File: src/rtl/div_pkg.sv
// ============================================================================
//  Module      : div_pkg
//  Description : Shared types and constants for the run-time clock divider
//                controller (FSM state encoding, minimum legal ratio).
//  Revision    : 1.0  initial release
// ============================================================================
`default_nettype none

package div_pkg;

  // Controller states.
  //   IDLE : divider stopped, outputs low, ratio may be loaded directly
  //   RUN  : dividing with the active ratio, no ratio waiting
  //   PEND : dividing, a new ratio waits for the next period boundary
  //   STOP : enable dropped, finishing the current period before idling
  typedef enum logic [1:0] {
    IDLE = 2'd0,
    RUN  = 2'd1,
    PEND = 2'd2,
    STOP = 2'd3
  } div_state_e;

  // Smallest ratio that yields a real divided clock.
  localparam int unsigned MIN_DIV = 2;

endpackage : div_pkg

`default_nettype wire

File: src/rtl/div_cnt_core.sv
// ============================================================================
//  Module      : div_cnt_core
//  Description : Period counter of the clock divider. Counts 0..ratio-1 and
//                produces the registered divided clock and period tick.
//                div_out/tick are loaded from the next counter value so they
//                line up with the counter.
//  Ports       : clk, reset       - system clock, sync active-high reset
//                restart          - force counter to 0 and start a period
//                clear            - force counter to 0 with outputs low
//                ratio_cur        - ratio of the period in progress
//                ratio_next       - ratio in effect from the next cycle on
//                wrap             - counter is on the last cycle of a period
//                div_out, tick    - divided clock, first-cycle-of-period pulse
//  Revision    : 1.0  initial release
// ============================================================================
`default_nettype none

module div_cnt_core #(
  parameter int CNT_W = 11
) (
  input  logic             clk,
  input  logic             reset,
  input  logic             restart,
  input  logic             clear,
  input  logic [CNT_W-1:0] ratio_cur,
  input  logic [CNT_W-1:0] ratio_next,
  output logic             wrap,
  output logic             div_out,
  output logic             tick
);

  localparam logic [CNT_W-1:0] C_ONE      = CNT_W'(1);
  localparam logic [CNT_W:0]   C_ONE_WIDE = (CNT_W + 1)'(1);

  logic [CNT_W-1:0] cnt_q, cnt_d;
  logic             div_out_q, div_out_d;
  logic             tick_q, tick_d;
  logic [CNT_W:0]   half_next;

  always_comb begin
    wrap      = (cnt_q == ratio_cur - C_ONE);
    // High phase length H = ceil(ratio/2); one extra bit keeps the +1 exact.
    half_next = ({1'b0, ratio_next} + C_ONE_WIDE) >> 1;

    cnt_d = cnt_q + C_ONE;
    if (clear || restart || wrap) begin
      cnt_d = '0;
    end

    div_out_d = !clear && ({1'b0, cnt_d} < half_next);
    tick_d    = !clear && (cnt_d == '0);
  end

  always_ff @(posedge clk) begin
    if (reset) begin
      cnt_q     <= '0;
      div_out_q <= 1'b0;
      tick_q    <= 1'b0;
    end else begin
      cnt_q     <= cnt_d;
      div_out_q <= div_out_d;
      tick_q    <= tick_d;
    end
  end

  assign div_out = div_out_q;
  assign tick    = tick_q;

endmodule : div_cnt_core

`default_nettype wire

File: src/rtl/div_ratio_ctrl.sv
// ============================================================================
//  Module      : div_ratio_ctrl
//  Description : Run-time controller for the counter-based clock divider.
//                Holds the active ratio, accepts new ratios over valid/ready
//                and applies them only at a period boundary so div_out never
//                produces a runt pulse.
//  Ports       : clk, reset   - system clock, sync active-high reset
//                enable       - run divider / stop at next period boundary
//                cfg_valid    - new ratio offered
//                cfg_div      - requested ratio (legal: >= 2)
//                cfg_ready    - ratio can be accepted this cycle
//                cfg_err      - one-cycle pulse: accepted ratio was illegal
//                div_out      - divided clock (registered)
//                tick         - one-cycle pulse at the start of each period
//                busy         - controller is not idle
//  Revision    : 1.0  initial release
// ============================================================================
`default_nettype none

module div_ratio_ctrl
  import div_pkg::*;
#(
  parameter int CNT_W       = 11,
  parameter int DEFAULT_DIV = 2
) (
  input  logic             clk,
  input  logic             reset,
  input  logic             enable,
  input  logic             cfg_valid,
  input  logic [CNT_W-1:0] cfg_div,
  output logic             cfg_ready,
  output logic             cfg_err,
  output logic             div_out,
  output logic             tick,
  output logic             busy
);

  localparam logic [CNT_W-1:0] C_DEF_RATIO = CNT_W'(DEFAULT_DIV);
  localparam logic [CNT_W-1:0] C_MIN_RATIO = CNT_W'(MIN_DIV);

  div_state_e       state_q, state_d;
  logic [CNT_W-1:0] active_q, active_d;
  logic [CNT_W-1:0] pending_q, pending_d;
  logic             pend_vld_q, pend_vld_d;
  logic             cfg_err_q, cfg_err_d;

  logic             xfer;
  logic             take;
  logic             wrap;
  logic             restart;
  logic             clear;

  always_comb begin
    state_d    = state_q;
    active_d   = active_q;
    pending_d  = pending_q;
    pend_vld_d = pend_vld_q;
    restart    = 1'b0;
    clear      = 1'b0;

    cfg_ready  = (state_q == IDLE) || (state_q == RUN);
    xfer       = cfg_valid && cfg_ready;
    take       = xfer && (cfg_div >= C_MIN_RATIO);
    cfg_err_d  = xfer && !take;

    case (state_q)
      IDLE: begin
        if (take) begin
          active_d = cfg_div;
        end
        if (enable) begin
          restart = 1'b1;
          state_d = RUN;
        end else begin
          clear = 1'b1;
        end
      end

      default: begin
        // RUN, PEND and STOP all keep counting; they differ only in whether a
        // ratio is waiting (pend_vld_q) and whether enable is still high.
        if (take) begin
          pending_d  = cfg_div;
          pend_vld_d = 1'b1;
        end

        if (wrap) begin
          // Period boundary: a waiting ratio becomes active now. A ratio
          // accepted on this very cycle (only possible from RUN, where nothing
          // was waiting) waits for the following boundary.
          if (pend_vld_q) begin
            active_d = pending_q;
          end
          pend_vld_d = take;

          if (!enable) begin
            // Stopping: nothing more to wait for, so a ratio taken on the
            // final edge is applied directly.
            clear      = 1'b1;
            state_d    = IDLE;
            pend_vld_d = 1'b0;
            if (take) begin
              active_d = cfg_div;
            end
          end else begin
            state_d = take ? PEND : RUN;
          end
        end else if (!enable) begin
          state_d = STOP;
        end else begin
          state_d = pend_vld_d ? PEND : RUN;
        end
      end
    endcase
  end

  always_ff @(posedge clk) begin
    if (reset) begin
      state_q    <= IDLE;
      active_q   <= C_DEF_RATIO;
      pending_q  <= '0;
      pend_vld_q <= 1'b0;
      cfg_err_q  <= 1'b0;
    end else begin
      state_q    <= state_d;
      active_q   <= active_d;
      pending_q  <= pending_d;
      pend_vld_q <= pend_vld_d;
      cfg_err_q  <= cfg_err_d;
    end
  end

  div_cnt_core #(
    .CNT_W (CNT_W)
  ) u_cnt (
    .clk        (clk),
    .reset      (reset),
    .restart    (restart),
    .clear      (clear),
    .ratio_cur  (active_q),
    .ratio_next (active_d),
    .wrap       (wrap),
    .div_out    (div_out),
    .tick       (tick)
  );

  assign cfg_err = cfg_err_q;
  assign busy    = (state_q != IDLE);

endmodule : div_ratio_ctrl

`default_nettype wire

File: config.mk
export PLATFORM = ihp-sg13g2
export DESIGN_NAME = div_ratio_ctrl
export DESIGN_NICKNAME = d
export VERILOG_FILES = /design/src/rtl/div_pkg.sv /design/src/rtl/div_cnt_core.sv /design/src/rtl/div_ratio_ctrl.sv
export SDC_FILE = /design/constraint.sdc
export NUM_CORES = 1
export LEC_CHECK = 0
export ABC_AREA = 1
export BUFFER_PORTS_ARGS = -buffer_cell sg13g2_buf_2
export CELL_PAD_IN_SITES_DETAIL_PLACEMENT = 0
export CELL_PAD_IN_SITES_GLOBAL_PLACEMENT = 1
export CORE_ASPECT_RATIO = 0.5
export CORE_MARGIN = 25
export CORE_UTILIZATION = 45
export CTS_CLUSTER_SIZE = 4
export DETAILED_ROUTE_END_ITERATION = 10
export GPL_TIMING_DRIVEN = 0
export PLACE_DENSITY_LB_ADDON = 0.12
export SLEW_MARGIN = 40
export SYNTH_ARGS = -nofsm -noshare
export SYNTH_HDL_FRONTEND = slang
export SYNTH_SLANG_ARGS = --single-unit
File: constraint.sdc
create_clock -name clk -period 2.89 [get_ports clk]
set_clock_uncertainty 0.05 [all_clocks]
set_input_delay 0.578 -clock clk [delete_from_list [all_inputs] [get_ports clk]]
set_output_delay 0.578 -clock clk [all_outputs]
set_load 0.05 [all_outputs]
; Yosys cells after proc, flatten, opt, wreduce, memory -nomap -nowiden
; Cells that the tools add are included.
[word_totals]
elab_cells = 54
out_inout_bits = 5
inputBits = 15
regBits = 39
[op_classes]
n_eq_ne = 3
order_cmp = 2
bitwise_logic = 1
n_reduce_logical = 14
n_addsub = 3
mux = 23
[ops]
columns = operator, count
row1 = 11-bit 2-to-1 mux, 7
row2 = 2-bit 2-to-1 mux, 7
row3 = 11-bit by 1-bit adder with 12-bit output (second input constant), 1
row4 = 11-bit by 1-bit adder with 11-bit output (second input constant), 1
row5 = 11-bit == test, 1
row6 = 11-bit by 2-bit >= comparator with 1-bit output (second input constant), 1
row7 = 11-bit zero test, 1
row8 = 11-bit less-than comparator, 1
row9 = 11-bit by 1-bit subtractor with 11-bit output (second input constant), 1
row10 = 1-bit 2-to-1 mux, 9
row11 = 1-bit logical AND, 5
row12 = 1-bit logical OR, 3
row13 = 2-bit by 1-bit == test with 1-bit output (second input constant), 1
row14 = 1-bit zero test, 2
row15 = 2-bit zero test, 1
row16 = 2-bit != test (second input constant), 1
row17 = 2-bit AND reduction, 1
row18 = 2-bit nonzero test, 1
row19 = 1-bit inverter, 1

; Depth between registers and ports, before layout
[depth]
ltp_word = 11
mapped_depth = 32
mapped_depth_nobuf = 30

; Hierarchy
; Synthesis repeated with hierarchy kept, for this count alone.
[hier_totals]
cells_unflattened = 439
hier_area_um2 = 5245.1
[modules_own_cells]
columns = module, cells_each, seq_area_each_um2, instances, area_each_um2
row1 = div_ratio_ctrl, 218, 1273.7, 1, 2817.6
row2 = div_cnt_core, 221, 636.9, 1, 2427.5

; Worst setup path after synthesis
; OpenSTA, ideal clock, no wires.
[synth_timing]
kind = input to register
startpoint = input port cfg_div[3]
endpoint = register u_cnt.div_out_q, in the netlist u_cnt.div_out
t_required_ns = 2.718
cell_stages = 20
n_path_buf = 1
setup_time_ns = 0.122
arrival_time_ns = 2.395
setup_slack_ns = 0.323
cell_sequence = nor4_1 -> nand3_1 -> nand2_1 -> nor2_1 -> buf_1 -> a21oi_1 -> a21oi_1 -> nand3_1 -> nand3_1 -> nand2_2 -> nor2b_2 -> nand3_1 -> nor2_2 -> nand3_1 -> nor2_2 -> nand2_2 -> xor2_1 -> a22oi_1 -> nand2_2 -> a21oi_2
[synth_between]
elab_chain_len = 9
elab_cells_between_ends = 10
classes_between = 1 x add/sub / 2 x order compare / 5 x mux / 2 x reduce/logical
[synth_rtl]
columns = item, line
row1 = start: declaration, div_ratio_ctrl.sv:30  ; input logic [CNT_W-1:0] cfg_div,
row2 = 11-bit by 2-bit >= comparator with 1-bit output, div_ratio_ctrl.sv:63  ; take = xfer && (cfg_div >= C_MIN_RATIO);
row3 = 1-bit logical AND, div_ratio_ctrl.sv:63
row4 = 11-bit 2-to-1 mux, div_ratio_ctrl.sv:102  ; if (take) begin
row5 = 11-bit 2-to-1 mux, div_ratio_ctrl.sv:96  ; if (!enable) begin
row6 = 11-bit 2-to-1 mux, div_ratio_ctrl.sv:87  ; if (wrap) begin
row7 = 11-bit 2-to-1 mux (*), div_ratio_ctrl.sv:66  ; case (state_q)
row8 = 11-bit by 1-bit adder with 12-bit output (*), div_cnt_core.sv:43  ; half_next = ({1'b0, ratio_next} + C_ONE_WIDE) >> 1;
row9 = 11-bit less-than comparator (*), div_cnt_core.sv:50  ; div_out_d = !clear && ({1'b0, cnt_d} < half_next);
row10 = 1-bit logical AND (*), div_cnt_core.sv:50
row11 = end signal: assignment, div_cnt_core.sv:61  ; div_out_q <= div_out_d;
row12 = end: declaration, div_cnt_core.sv:36  ; logic div_out_q, div_out_d;
; Mark *: on every way between the ends. The rest lies on a longest branch, timed or not.
; A chain may end at the register's enable or synchronous reset.

; Worst setup path in the final report
[layout_timing]
startpoint = register active_q[0]
endpoint = register u_cnt.div_out_q, in the netlist u_cnt.div_out
[layout_between]
elab_chain_len = 9
elab_cells_between_ends = 17
classes_between = 2 x add/sub / 1 x order compare / 1 x eq/ne / 9 x mux / 4 x reduce/logical
[layout_rtl]
columns = item, line
row1 = start: declaration, div_ratio_ctrl.sv:42  ; logic [CNT_W-1:0] active_q, active_d;
row2 = start signal: assignment, div_ratio_ctrl.sv:126  ; active_q <= active_d;
row3 = branches (longest 8 deep; another with 11-bit by 1-bit adder with 12-bit output), n/a
row4 = 1-bit logical AND (*), div_cnt_core.sv:50
; Every way passes the cells marked *.

==> reports/metrics.yaml <==
cts.sinks: 39
grt_max_degree: 9
overflow: 0
taps: 0
dieArea_um2: 26400
yosys-top-cells-count: "nor2_1, nand2_1, inv_1"
p_per_area_nw_per_um2: 260
ys_seq_area_frac: 0.348
yosysTopAreaCellShare: 0.348
drt_pre_antenna_iters: 4
initial_utilization: 0.468
crit_path_end_kind: "register"
grtUsageTotal: 0.0619
cts_max_path_buffers: 2
switching_power_mw: 0.489
reg2reg_slack_ps: 100
synth_xor_area_frac: 0.0475
final-setup-viol-count: 0
placeableCoreArea_um2: 11800
grt.metal3_usage: 0.124
status: "completed"
ios: 20
p_clk_frac: 0.227
fin_crit_sh: 0.965
synthDistinctLibCells: 28
place_inst: 534
die_w_um: 206
fmax_mhz: 358
rows: 20
cts_max_level: 3
cp.required_ps: 2890
synth_comb_area_leader: "simple AND/OR/NAND/NOR gates"
synth_ff_type: "dfrbpq_1"
yosysTopAreaCell: "dfrbpq_1"
hp-class: "register to register"
synth_seq_cells: 39
drt_iter0_markers: 165
avgSynthCellArea_um2: 12.0
dp.final_hpwl_um: 9660
synth_most_common_cell: "nor2_1"
ant_nets: 0
synth_simple_gate_area_share: 0.354
drcViolationCount: 0
synth_area_leaders: "dfrbpq_1, nor2_1, nand2_1, inv_1, a221oi_1"
die_y_um: 128
clock-root-buffer: "buf_8"
cts_buffers: 9
metal4_usage: 0.000691
maxCapViolCount: 0
swShare: 0.287
routabilityCongestion: 0.495
vias: 3081
final_layout_size_suffix_gt1_frac: 0.114
cts_tree: "built"
use_metal2: 0.121
period_minus_slack_ps: 2790
final-hold-violation-count: 0
finalNetCount: 587
synthMuxAreaShare: 0
wl_per_cell_um: 21.0
crit_arrival_ps: 2790
comb_power_share: 0.292
syn_to_final_growth_pct: 18.9
post_drt_via_cell_ratio: 5.40
grt_pass1_wl_um: 18200
synth-compound-area-share: 0.152
port_buffers: 17
worst_slew_pin_slew_ps: 311
clk_pin_slew_worst_paths_ps: 30
cellLeakagePower_nw: 340
yosysWarnings: 1
clk_latency_ps: 180
total_power_mw: 1.70
p_int_mw: 1.21
grt_pass1_vias: 3094
max_slew_margin: 0.876
synthesis.area_um2: 5500
top_usage_layer: "Metal3"
syn_inst: 460
antenna_found_initial: 0
ir_drop_uv: 11700
routed_wl_um: 12000
p_seq_frac: 0.481
slew_viol_final: 0
startpoint_type: "register"
worstSetupPathType: "register to register"
crit_fanout: 4
rsz0062_at_grt: "true"
n_antenna_cell: 0
instances_no_fill: 571
drv_fanout: 0
[flip-flops by register name (all words and copies together), names as in the netlist]
name           cells
active_q          11
pend_vld_q         1
pending_q         11
state_q            2
u_cnt.tick         1
cfg_err            1
u_cnt.div_out      1
u_cnt.cnt_q       11
[final timing paths]
kind | endpoint | from | cells past startpoint
setup / recovery | u_cnt.div_out | active_q[0] | 26
hold / removal | pending_q[0] | pending_q[0] | 2
setup reg to reg | u_cnt.div_out | active_q[0] | 26
hold reg to reg | pending_q[0] | pending_q[0] | 2
[worst max-delay path: stages, from the launching register on]
cell and delay (ps):
dfrbpq_1 180, buf_8 80, nor2_2 90, nand4_1 170
buf_2 120, nor3_2 120, nand3_1 140, inv_1 60
nor2_2 40, nor3_2 110, nand3_1 150, buf_1 120
nand2_1 50, nand3_1 70, nand2_1 90, nand2_2 90
nor2b_2 50, nand3_1 110, nor2_2 70, nand3_1 90
buf_1 90, nor2_2 80, nand2_2 60, xor2_1 130
a22oi_1 110, nand2_2 60, a21oi_2 70
[stage by stage]
| stage | utilization | TNS, ps | setup WS [ps] | area [um2] | hold slack, ps |
|---|---|---|---|---|---|
| final | 0.556 | 0 | 99.8 | 6540 | 255 |
| after global routing | 0.556 | -170 | -170 | 6540 | 275 |
| after CTS | 0.540 | 0 | 2.87 | 6350 | 259 |
| after detailed placement | 0.516 | -229 | -229 | 6070 | 251 |
| after global placement | 0.504 | -191 | -191 | 5930 | 246 |
| after floorplan | - | 0 | 323 | 5770 | 216 |
[cell families after synthesis]
kind of cell | after synthesis
flip-flops | 39
buffers and inverters | 83
AND/OR/NAND/NOR | 241
AO/OA/AOI/OAI | 78
other | 1
XOR/XNOR | 18
[cell type report]
| class | instances | area [um2] |
|---|---|---|
| buffer | 21 | 200 |
| clock buffer | 9 | 212 |
| clock inverter | 1 | 5.44 |
| fill | 738 | 5220 |
| inverter | 62 | 341 |
| multi-input combinational | 337 | 3080 |
| sequential | 39 | 1910 |
| tie | 39 | 283 |
| timing repair buffer | 63 | 503 |
[per-layer routing]
metal	routed length, um	share of wire	vias to the layer above
Metal4	164	0.014	2
Metal3	6600	0.55	40
Metal5	6	0.00050	-
Metal2	5190	0.43	1335
Metal1	-	-	1704
[cells in the final DEF, fill, tap and decap left out]
cell type	Yosys	layout
a21o_1	3	3
a21oi_1	30	30
a21oi_2	2	2
a221oi_1	19	19
a22oi_1	1	1
and2_1	6	6
buf_1	17	58
buf_2	0	21
buf_4	2	3
buf_8	2	11
dfrbpq_1	39	39
inv_1	61	61
inv_2	1	2
nand2_1	76	67
nand2_2	7	16
nand2b_1	2	2
nand3_1	27	27
nand4_1	3	3
nor2_1	87	86
nor2_2	4	5
nor2b_1	10	10
nor2b_2	2	2
nor3_1	11	10
nor3_2	2	3
nor4_1	4	4
o21ai_1	23	23
tiehi	1	39
xnor2_1	17	17
xor2_1	1	1
[power by group through the flow]
stage	clock, mW	sequential (mW)	combinational [mW]
floorplan	0	0.824	0.337
global placement	0	0.824	0.444
detailed placement	0	0.825	0.457
CTS	0.392	0.819	0.467
global route	0.413	0.823	0.559
finish	0.387	0.819	0.498
[timing repair]
item / 4_1_cts / 5_1_grt
setup endpoints to repair: 1 / 1
gates resized for setup: 2 / 16
pin swaps: 5 / 15
endpoints found under the hold margin: 0 / 0
hold buffers: 0 / 0
setup buffers: 9 / 19
Power figures use the tool's default switching activity.
